### src/rtl/reg_file_mp.sv
// Multi-port integer register file: two async read ports, two prioritised write
// ports, optional same-cycle forwarding and a per-register busy scoreboard.
module reg_file_mp #(
  parameter int XLEN   = 32,
  parameter int AW     = 5,
  parameter int BYPASS = 1
) (
  input  logic            clk,
  input  logic            rst,
  input  logic [AW-1:0]   ra1,
  input  logic [AW-1:0]   ra2,
  output logic [XLEN-1:0] rd1,
  output logic [XLEN-1:0] rd2,
  output logic            busy1,
  output logic            busy2,
  input  logic            we0,
  input  logic [AW-1:0]   wa0,
  input  logic [XLEN-1:0] wd0,
  input  logic            we1,
  input  logic [AW-1:0]   wa1,
  input  logic [XLEN-1:0] wd1,
  input  logic            iss_en,
  input  logic [AW-1:0]   iss_rd,
  input  logic            wb_clr0,
  input  logic            wb_clr1
);

  localparam int NREG = 1 << AW;

  // No handshake on any port: every input is consumed on the clock edge it is
  // presented and every output is valid combinationally; there is no backpressure.

  logic [XLEN-1:0] regs_q [NREG];
  logic [NREG-1:0] busy_q;
  logic [NREG-1:0] busy_d;

  logic wr0_act, wr1_act, clr0_act, clr1_act, set_act;

  assign wr0_act  = we0 && (wa0 != '0);
  assign wr1_act  = we1 && (wa1 != '0);
  assign clr0_act = wr0_act && wb_clr0;
  assign clr1_act = wr1_act && wb_clr1;
  assign set_act  = iss_en && (iss_rd != '0);

  // Set is applied after the clears so a newly issued producer supersedes a completing one.
  always_comb begin
    busy_d = busy_q;
    if (clr0_act) busy_d[wa0] = 1'b0;
    if (clr1_act) busy_d[wa1] = 1'b0;
    if (set_act)  busy_d[iss_rd] = 1'b1;
    busy_d[0] = 1'b0;
  end

  always_ff @(posedge clk) begin
    if (rst) begin
      for (int i = 0; i < NREG; i++) regs_q[i] <= '0;
      busy_q <= '0;
    end else begin
      if (wr0_act) regs_q[wa0] <= wd0;
      // Port 1 is assigned last so it wins a same-address collision.
      if (wr1_act) regs_q[wa1] <= wd1;
      busy_q <= busy_d;
    end
  end

  function automatic logic [XLEN-1:0] read_data(input logic [AW-1:0] ra);
    logic [XLEN-1:0] d;
    d = regs_q[ra];
    if (BYPASS != 0) begin
      if (wr0_act && (wa0 == ra)) d = wd0;
      if (wr1_act && (wa1 == ra)) d = wd1;
    end
    if (ra == '0) d = '0;
    return d;
  endfunction

  function automatic logic read_busy(input logic [AW-1:0] ra);
    logic b;
    b = busy_q[ra];
    if (BYPASS != 0) begin
      if (((clr0_act && (wa0 == ra)) || (clr1_act && (wa1 == ra))) &&
          !(set_act && (iss_rd == ra)))
        b = 1'b0;
    end
    if (ra == '0) b = 1'b0;
    return b;
  endfunction

  always_comb begin
    rd1   = read_data(ra1);
    rd2   = read_data(ra2);
    busy1 = read_busy(ra1);
    busy2 = read_busy(ra2);
  end

endmodule
### config.mk
export PLATFORM = ihp-sg13g2
export DESIGN_NAME = reg_file_mp
export DESIGN_NICKNAME = d
export VERILOG_FILES = /design/src/rtl/reg_file_mp.sv
export SDC_FILE = /design/constraint.sdc
export NUM_CORES = 2
export LEC_CHECK = 0
export BUFFER_PORTS_ARGS = -buffer_cell sg13g2_buf_2
export CAP_MARGIN = 30
export CORE_MARGIN = 20
export CORE_UTILIZATION = 65
export DETAILED_ROUTE_END_ITERATION = 10
export GPL_ROUTABILITY_DRIVEN = 0
export PLACE_DENSITY = 0.94
export SKIP_CTS_REPAIR_TIMING = 1
export SYNTH_ARGS = -nofsm -noshare
export SYNTH_HDL_FRONTEND = slang
export SYNTH_SLANG_ARGS = --single-unit
### constraint.sdc
create_clock -name clk -period 4.3 [get_ports clk]
set_clock_uncertainty 0.2 [all_clocks]
set_input_delay 0.43 -clock clk [delete_from_list [all_inputs] [get_ports clk]]
set_output_delay 0.43 -clock clk [all_outputs]
set_load 0.05 [all_outputs]
### ihp-sg13g2_excerpts/config.mk
# From ihp-sg13g2/config.mk (excerpt)
# A value set with ?= is a default, which the design's own settings replace.
export DONT_USE_CELLS += \
sg13g2_lgcp_1 \
sg13g2_sighold \
sg13g2_slgcp_1 \
sg13g2_dfrbp_2
export IO_PLACER_V ?= Metal2
export IO_PLACER_H ?= Metal3
export MIN_ROUTING_LAYER    ?= Metal2
export MAX_ROUTING_LAYER    ?= Metal5
### ihp-sg13g2_excerpts/tech.lef
# From ihp-sg13g2/lef/sg13g2_tech.lef (excerpt)
LAYER Metal1
  TYPE ROUTING ;
  DIRECTION HORIZONTAL ;
  PITCH 0.42 ;
  WIDTH 0.16 ;
END Metal1
LAYER Metal2
  TYPE ROUTING ;
  DIRECTION VERTICAL ;
  PITCH 0.48 ;
  WIDTH 0.20 ;
END Metal2
LAYER Metal3
  TYPE ROUTING ;
  DIRECTION HORIZONTAL ;
  PITCH 0.42 ;
  WIDTH 0.20 ;
END Metal3
LAYER Metal4
  TYPE ROUTING ;
  DIRECTION VERTICAL ;
  PITCH 0.48 ;
  WIDTH 0.20 ;
END Metal4
LAYER Metal5
  TYPE ROUTING ;
  DIRECTION HORIZONTAL ;
  PITCH 0.42 ;
  WIDTH 0.20 ;
END Metal5
# From ihp-sg13g2/lef/sg13g2_stdcell.lef (excerpt)
SITE CoreSite
  CLASS CORE ;
  SIZE 0.48 BY 3.78 ;
END CoreSite
### ihp-sg13g2_excerpts/setRC.tcl
# From ihp-sg13g2/setRC.tcl (excerpt)
# Resistance in kohm and capacitance in pF, per um of wire. Final timing uses extracted values instead.
set_layer_rc -layer Metal2 -resistance 2.53519E-03 -capacitance 1.69121E-04
set_layer_rc -layer Metal3 -resistance 1.54329E-03 -capacitance 1.82832E-04
set_layer_rc -layer Metal4 -resistance 6.31424E-04 -capacitance 1.66454E-04
set_layer_rc -layer Metal5 -resistance 6.84051E-04 -capacitance 8.57431E-05
set_wire_rc -signal -resistance 2.07259E-03 -capacitance 1.73072E-04
set_wire_rc -clock -resistance 2.48603E-03 -capacitance 1.44812E-04
### ihp-sg13g2_excerpts/cells.lib
/* Excerpt of the cell library that the flow read, with its values unchanged. Cells: for some kinds
   of gate, the type with the most total area after synthesis. It also covers part of the worst
   setup path after synthesis. Some of that path's arcs have their delay table, with only the index
   points near the path's slews and loads. Where several tables fit an arc's edges, the slowest sets
   its delay; tables that set no delay on this path are left out. Everything else is left out. */
/* ihp-sg13g2/lib/sg13g2_stdcell_typ_1p20V_25C.lib */
library (sg13g2_stdcell_typ_1p20V_25C) {
  delay_model : table_lookup;
  capacitive_load_unit (1,pf);
  leakage_power_unit : "1pW";
  time_unit : "1ns";
  voltage_unit : "1V";
  input_threshold_pct_fall : 50;
  input_threshold_pct_rise : 50;
  nom_temperature : 25;
  nom_voltage : 1.2;
  output_threshold_pct_fall : 50;
  output_threshold_pct_rise : 50;
  slew_lower_threshold_pct_fall : 20;
  slew_lower_threshold_pct_rise : 20;
  slew_upper_threshold_pct_fall : 80;
  slew_upper_threshold_pct_rise : 80;
  operating_conditions (sg13g2_stdcell_typ_1p20V_25C) {
    process : 1;
    temperature : 25;
    voltage : 1.2;
  }
  lu_table_template (TIMING_DELAY_7x7ds1) {
    variable_1 : input_net_transition;
    variable_2 : total_output_net_capacitance;
  }
  cell (sg13g2_buf_2) {
    area : 9.072;
    pin (X) {
      direction : "output";
      function : "A";
      timing () {
        related_pin : "A";
        timing_sense : positive_unate;
        timing_type : combinational;
        cell_rise (TIMING_DELAY_7x7ds1) {
          index_1 ("0.0186, 0.0966");
          index_2 ("0.001, 0.0468, 0.078, 0.1296");
          values ( \
            "0.0560683, 0.126202, 0.169967, 0.241918", \
            "0.0935084, 0.164723, 0.20844, 0.280341" \
          );
        }
      }
    }
    pin (A) {
      direction : "input";
      capacitance : 0.00261926;
    }
  }
  cell (sg13g2_buf_4) {
    area : 14.5152;
    pin (X) {
      direction : "output";
      function : "A";
      timing () {
        related_pin : "A";
        timing_sense : positive_unate;
        timing_type : combinational;
        cell_rise (TIMING_DELAY_7x7ds1) {
          index_1 ("0.0186, 0.0966, 0.174");
          index_2 ("0.001, 0.0936");
          values ( \
            "0.0708627, 0.146472", \
            "0.112562, 0.189354", \
            "0.142069, 0.221334" \
          );
        }
      }
    }
    pin (A) {
      direction : "input";
      capacitance : 0.00370215;
    }
  }
  cell (sg13g2_buf_8) {
    area : 23.5872;
    pin (X) {
      direction : "output";
      function : "A";
      timing () {
        related_pin : "A";
        timing_sense : positive_unate;
        timing_type : combinational;
        cell_rise (TIMING_DELAY_7x7ds1) {
          index_1 ("0.0186, 0.0966, 0.174");
          index_2 ("0.001, 0.1872");
          values ( \
            "0.0558704, 0.128711", \
            "0.0936785, 0.167695", \
            "0.118276, 0.194256" \
          );
        }
      }
    }
    pin (A) {
      direction : "input";
      capacitance : 0.00856578;
    }
  }
  cell (sg13g2_dfrbpq_1) {
    area : 48.9888;
    cell_leakage_power : 510.516;
    pin (Q) {
      direction : "output";
      function : "IQ";
    }
    pin (CLK) {
      direction : "input";
      capacitance : 0.00276968;
    }
    pin (D) {
      direction : "input";
      capacitance : 0.00141962;
    }
    pin (RESET_B) {
      direction : "input";
      capacitance : 0.00508666;
    }
    ff (IQ,IQN) {
      clear : "RESET_B'";
      clocked_on : "CLK";
      next_state : "D";
    }
  }
  cell (sg13g2_mux4_1) {
    area : 38.1024;
    cell_leakage_power : 464.975;
    pin (X) {
      direction : "output";
      function : "(A0*(!S0*!S1))+(A1*(S0*!S1))+(A2*(!S0*S1))+(A3*(S0*S1))";
      timing () {
        related_pin : "A3";
        timing_sense : positive_unate;
        timing_type : combinational;
        cell_fall (TIMING_DELAY_7x7ds1) {
          index_1 ("0.0186, 0.0966, 0.174");
          index_2 ("0.001, 0.0234");
          values ( \
            "0.171646, 0.252591", \
            "0.202228, 0.283032", \
            "0.227146, 0.308496" \
          );
        }
      }
      timing () {
        related_pin : "S0";
        timing_sense : negative_unate;
        timing_type : combinational;
        when : "(A2 * !A3 * S1)";
        cell_fall (TIMING_DELAY_7x7ds1) {
          index_1 ("0.0966, 0.174, 0.3294, 0.6408");
          index_2 ("0.001, 0.0234");
          values ( \
            "0.234428, 0.315231", \
            "0.259685, 0.3404", \
            "0.296848, 0.377372", \
            "0.352369, 0.433161" \
          );
        }
      }
    }
    pin (A0) {
      direction : "input";
      capacitance : 0.0027824;
    }
    pin (A1) {
      direction : "input";
      capacitance : 0.00275974;
    }
    pin (A2) {
      direction : "input";
      capacitance : 0.00278105;
    }
    pin (A3) {
      direction : "input";
      capacitance : 0.00284281;
    }
    pin (S0) {
      direction : "input";
      capacitance : 0.00824878;
    }
    pin (S1) {
      direction : "input";
      capacitance : 0.00501805;
    }
  }
  cell (sg13g2_nand2_1) {
    area : 7.2576;
    cell_leakage_power : 81.2456;
    pin (Y) {
      direction : "output";
      function : "!(A*B)";
      timing () {
        related_pin : "B";
        timing_sense : negative_unate;
        timing_type : combinational;
        cell_rise (TIMING_DELAY_7x7ds1) {
          index_1 ("0.0186, 0.0966");
          index_2 ("0.001, 0.0234, 0.039");
          values ( \
            "0.0264791, 0.090237, 0.133536", \
            "0.0522366, 0.133473, 0.178013" \
          );
        }
      }
    }
    pin (A) {
      direction : "input";
      capacitance : 0.00288593;
    }
    pin (B) {
      direction : "input";
      capacitance : 0.00297812;
    }
  }
  cell (sg13g2_nand3_1) {
    area : 9.072;
    pin (Y) {
      direction : "output";
      function : "!(A*B*C)";
      timing () {
        related_pin : "B";
        timing_sense : negative_unate;
        timing_type : combinational;
        cell_fall (TIMING_DELAY_7x7ds1) {
          index_1 ("0.0186, 0.0966");
          index_2 ("0.039, 0.0648, 0.108");
          values ( \
            "0.281644, 0.435409, 0.692412", \
            "0.316535, 0.470481, 0.727995" \
          );
        }
      }
    }
    pin (A) {
      direction : "input";
      capacitance : 0.00287977;
    }
    pin (B) {
      direction : "input";
      capacitance : 0.00300949;
    }
    pin (C) {
      direction : "input";
      capacitance : 0.00297917;
    }
  }
  cell (sg13g2_o21ai_1) {
    area : 9.072;
    cell_leakage_power : 126.64;
    pin (Y) {
      direction : "output";
      function : "!((A1+A2)*B1)";
    }
    pin (A1) {
      direction : "input";
      capacitance : 0.00337155;
    }
    pin (A2) {
      direction : "input";
      capacitance : 0.0033406;
    }
    pin (B1) {
      direction : "input";
      capacitance : 0.00320963;
    }
  }
}
== The excerpt's cells in the synthesized netlist ==
{| class="wikitable"
|+ Cells by type
! library cell !! number !! total area (µm²)
|-
| dfrbpq_1 || 1023 || 50115.5
|-
| mux4_1 || 487 || 18555.9
|-
| nand2_1 || 1279 || 9282.5
|-
| o21ai_1 || 897 || 8137.6
|-
| buf_8 || 155 || 3656.0
|-
| buf_4 || 218 || 3164.3
|-
| buf_2 || 293 || 2658.1
|-
| nand3_1 || 46 || 417.3
|-
| other types (28) || 3959 || 34422.5
|-
| all cells || 8357 || 130409.7
|}

== Cell delays on the worst setup path before layout ==
OpenSTA, ideal clock, no wires.

* Path type: input-to-output
* Arrival at the input port: 0.4300 ns

{| class="wikitable"
|+ Arcs
! library cell !! arc !! edge in and out !! input slew (ns) !! load (pF) !! arc delay (ns) !! arrival at the output (ns)
|-
| buf_2 || A -> X || rise -> rise || 0.0000 || 0.0138 || 0.0667 || 0.4967
|-
| buf_8 || A -> X || rise -> rise || 0.0392 || 0.0343 || 0.0789 || 0.5756
|-
| buf_8 || A -> X || rise -> rise || 0.0313 || 0.0282 || 0.0727 || 0.6484
|-
| buf_4 || A -> X || rise -> rise || 0.0281 || 0.0493 || 0.1154 || 0.7638
|-
| buf_2 || A -> X || rise -> rise || 0.0652 || 0.0983 || 0.2212 || 0.9851
|-
| mux4_1 || S0 -> X || rise -> fall || 0.2082 || 0.0028 || 0.2744 || 1.2594
|-
| mux4_1 || A3 -> X || fall -> fall || 0.0406 || 0.0029 || 0.1870 || 1.4464
|-
| nand2_1 || B -> Y || fall -> rise || 0.0462 || 0.0031 || 0.0422 || 1.4886
|-
| nand3_1 || B -> Y || rise -> fall || 0.0316 || 0.0500 || 0.3530 || 1.8416
|}

* Arrival time: 1.8416 ns
* Required time: 3.6700 ns
* Setup slack: 1.8284 ns

==> metrics.md <==
| Metric | Value |
|---|---|
| Worst hold path type | `input pin to register` |
| Synth area leaders | `dfrbpq_1, mux4_1, nand2_1` |
| Mapped Area | `0.130 mm^2` |
| Routed Antenna Nets | `0` |
| P&R area growth vs syn | `10.9%` |
| Post-Synthesis Cells | `8357` |
| Iteration-0 DRC Markers | `15.7k` |
| Worst Setup End Kind | `output port` |
| Peak Freq | `248 MHz` |
| Yosys top cell by area | `dfrbpq_1` |
| TritonCTS clock tree | `done` |
| Setup CP Type | `input pin to output port` |
| Failing checks | `fanout limit` |
| Pre-antenna DRT Iters | `9` |
| Placeable Area | `0.198 mm^2` |
| Most used DFF post-synth | `dfrbpq_1` |
| Final HPWL DP | `320000 um` |
| CTS Buf Count | `177` |
| Largest net degree at the start of global routing | `17` |
| Total Neg Setup Slack | `0 ns` |
| Number of global-route vias before repair | `77.4k` |
| Largest fanout on the critical path | `8` |
| Global Route Usage Sum | `25.3%` |
| DR WL/cell | `49.2 um` |
| Unique masters post-synth | `36` |
| Fillers | `6744` |
| FF-to-FF Start | `regs_q[22][13]$_DFFE_PP_` |
| DR vias/cell | `8.75` |
| Most frequent cells in the layout | `nand2_1, buf_1, dfrbpq_1, tiehi, o21ai_1` |
| Outcome | `finished with violations` |
| Initial antenna violation count | `4` |
| Die Ht | `488 um` |
| Slew @ Worst Pin | `1.10 ns` |
| Clock sinks | `1023` |
| Slew headroom | `56.3%` |
| WL final | `490000 um` |
| Post-synth top area share | `38.4%` |
| Register area share after synthesis | `38.4%` |
| Slew Limit Fails | `0` |
| Root Buffer | `buf_16` |
| Crit share post-route | `93.7%` |
| Fraction of layout instances using a drive strength above 1 | `4.25%` |
| Unrepaired setup endpoints after global routing | `false` |
| Maximum VDD drop | `6.65 mV` |
| #FFs+latches synth | `1023` |
| # IOs | `162` |
| Chip width | `488 um` |
| Vias | `87.1k` |
| Pins over their fanout limit | `1` |
| Grt total ovfl | `0` |
| Final worst path period need | `4.03 ns` |
| NumNets Final | `10.1k` |
| Max Cap Viol | `0` |
| Critical path arrival | `3.40 ns` |
| YS warnings | `1` |
| Clock latency on the worst-skew pair | `0.41 ns` |
| Min Hold Slack | `0.0965 ns` |
| Residual DRC | `0` |
| Die area | `0.238 mm^2` |
| # Taps | `0` |
| Most common cell after layout, fill and taps aside | `nand2_1` |
| PortBufs | `161` |
| Hold Violations, Final | `0` |
| Leak Pwr | `4.51 uW` |
| Startpoint type of the worst setup path | `input pin` |
| Reg clk slew, reported paths | `0.02 ns` |
| Clk buf depth | `4` |
| CTS HTree Levels | `5` |
| Initial core utilization | `65.9%` |
| Syn Area/Cell | `15.6 um^2` |
| Crit path launch | `ra1[1]` |
| CP required | `3.67 ns` |
| Hold Path Origin | `wd1[12]` |
| Std cell rows | `117` |
| Global-route wire length before repair | `679000 um` |
| Final setup vio count | `0` |
| Power Dens Cells | `171 mW/mm^2` |
sequential cells by signal (all words and copies together) (netlist names):
name / count
regs_q: 992
busy_q: 31
cell usage after synthesis, drive strengths merged (36+ instances only):
cell	count
a21oi	887
a221oi	54
a22oi	393
buf	1088
dfrbpq	1023
inv	811
mux2	128
mux4	487
nand2	1279
nand2b	75
nand3	46
nor2	233
nor2b	36
nor3	808
o21ai	897
worst max-delay path, stage by stage:
cell and delay (ns):
buf_2 0.12, buf_1 0.30, buf_1 0.35, buf_1 0.33, buf_1 0.37, buf_1 0.33, mux4_1 0.19, nand2b_1 0.10
o21ai_1 0.12, a22oi_1 0.18, o21ai_1 0.13, o21ai_1 0.20, buf_2 0.22
power breakdown:
group	switching [uW]	internal [uW]
logic	1430	840
clock network	3340	6000
registers	96.8	13100
layer usage:
metal,track usage [%],wire [um],up-vias
Metal4,15.7,135000,2541
Metal5,2.17,24000,-
Metal3,33.7,174000,14545
Metal1,-,-,32386
Metal2,52.7,157000,37630
final cells by class:
type	instances	area, um^2	share of cell area (%)
clock buffer	177	8030	5.55
clock inverter	1	5.44	0.00376
tie	1023	7420	5.13
antenna	1	5.44	0.00376
timing repair buffer	1489	11300	7.83
sequential	1023	50100	34.6
multi-input combinational	5434	63300	43.8
inverter	811	4420	3.05
metrics by stage:
step	instances	util (%)	setup WS [ns]	area [um^2]	total power (uW)
after floorplan	9379	-	1.83	138000	14700
after global placement	9763	68.9	0.701	136000	15200
after detailed placement	9763	68.9	0.628	136000	15300
after CTS	9941	73.0	0.520	144000	24300
after global routing	9959	73.1	0.388	145000	24900
final	9959	73.1	0.271	145000	24800
cells by family after synthesis:
group | Yosys count | synth area share, %
simple gates | 2556 | 15.9
compound gates | 2235 | 16.3
flops | 1023 | 38.4
xor+xnor | 28 | 0.312
buf+inv | 1899 | 13.0
mux | 615 | 16.0
other cells | 1 | 0.00557
worst paths after layout:
| check | slack, ns | depth (start not counted) | to |
|---|---|---|---|
| min | 0.1 | 3 | regs_q[28][12]$_DFFE_PP_ |
| max reg2reg | 3.03 | 5 | regs_q[22][13]$_DFFE_PP_ |
| min reg2reg | 0.14 | 2 | busy_q[5]$_SDFF_PP0_ |
| max | 0.27 | 13 | rd1[3] |
No activity file was read; power rests on OpenSTA's default activity.
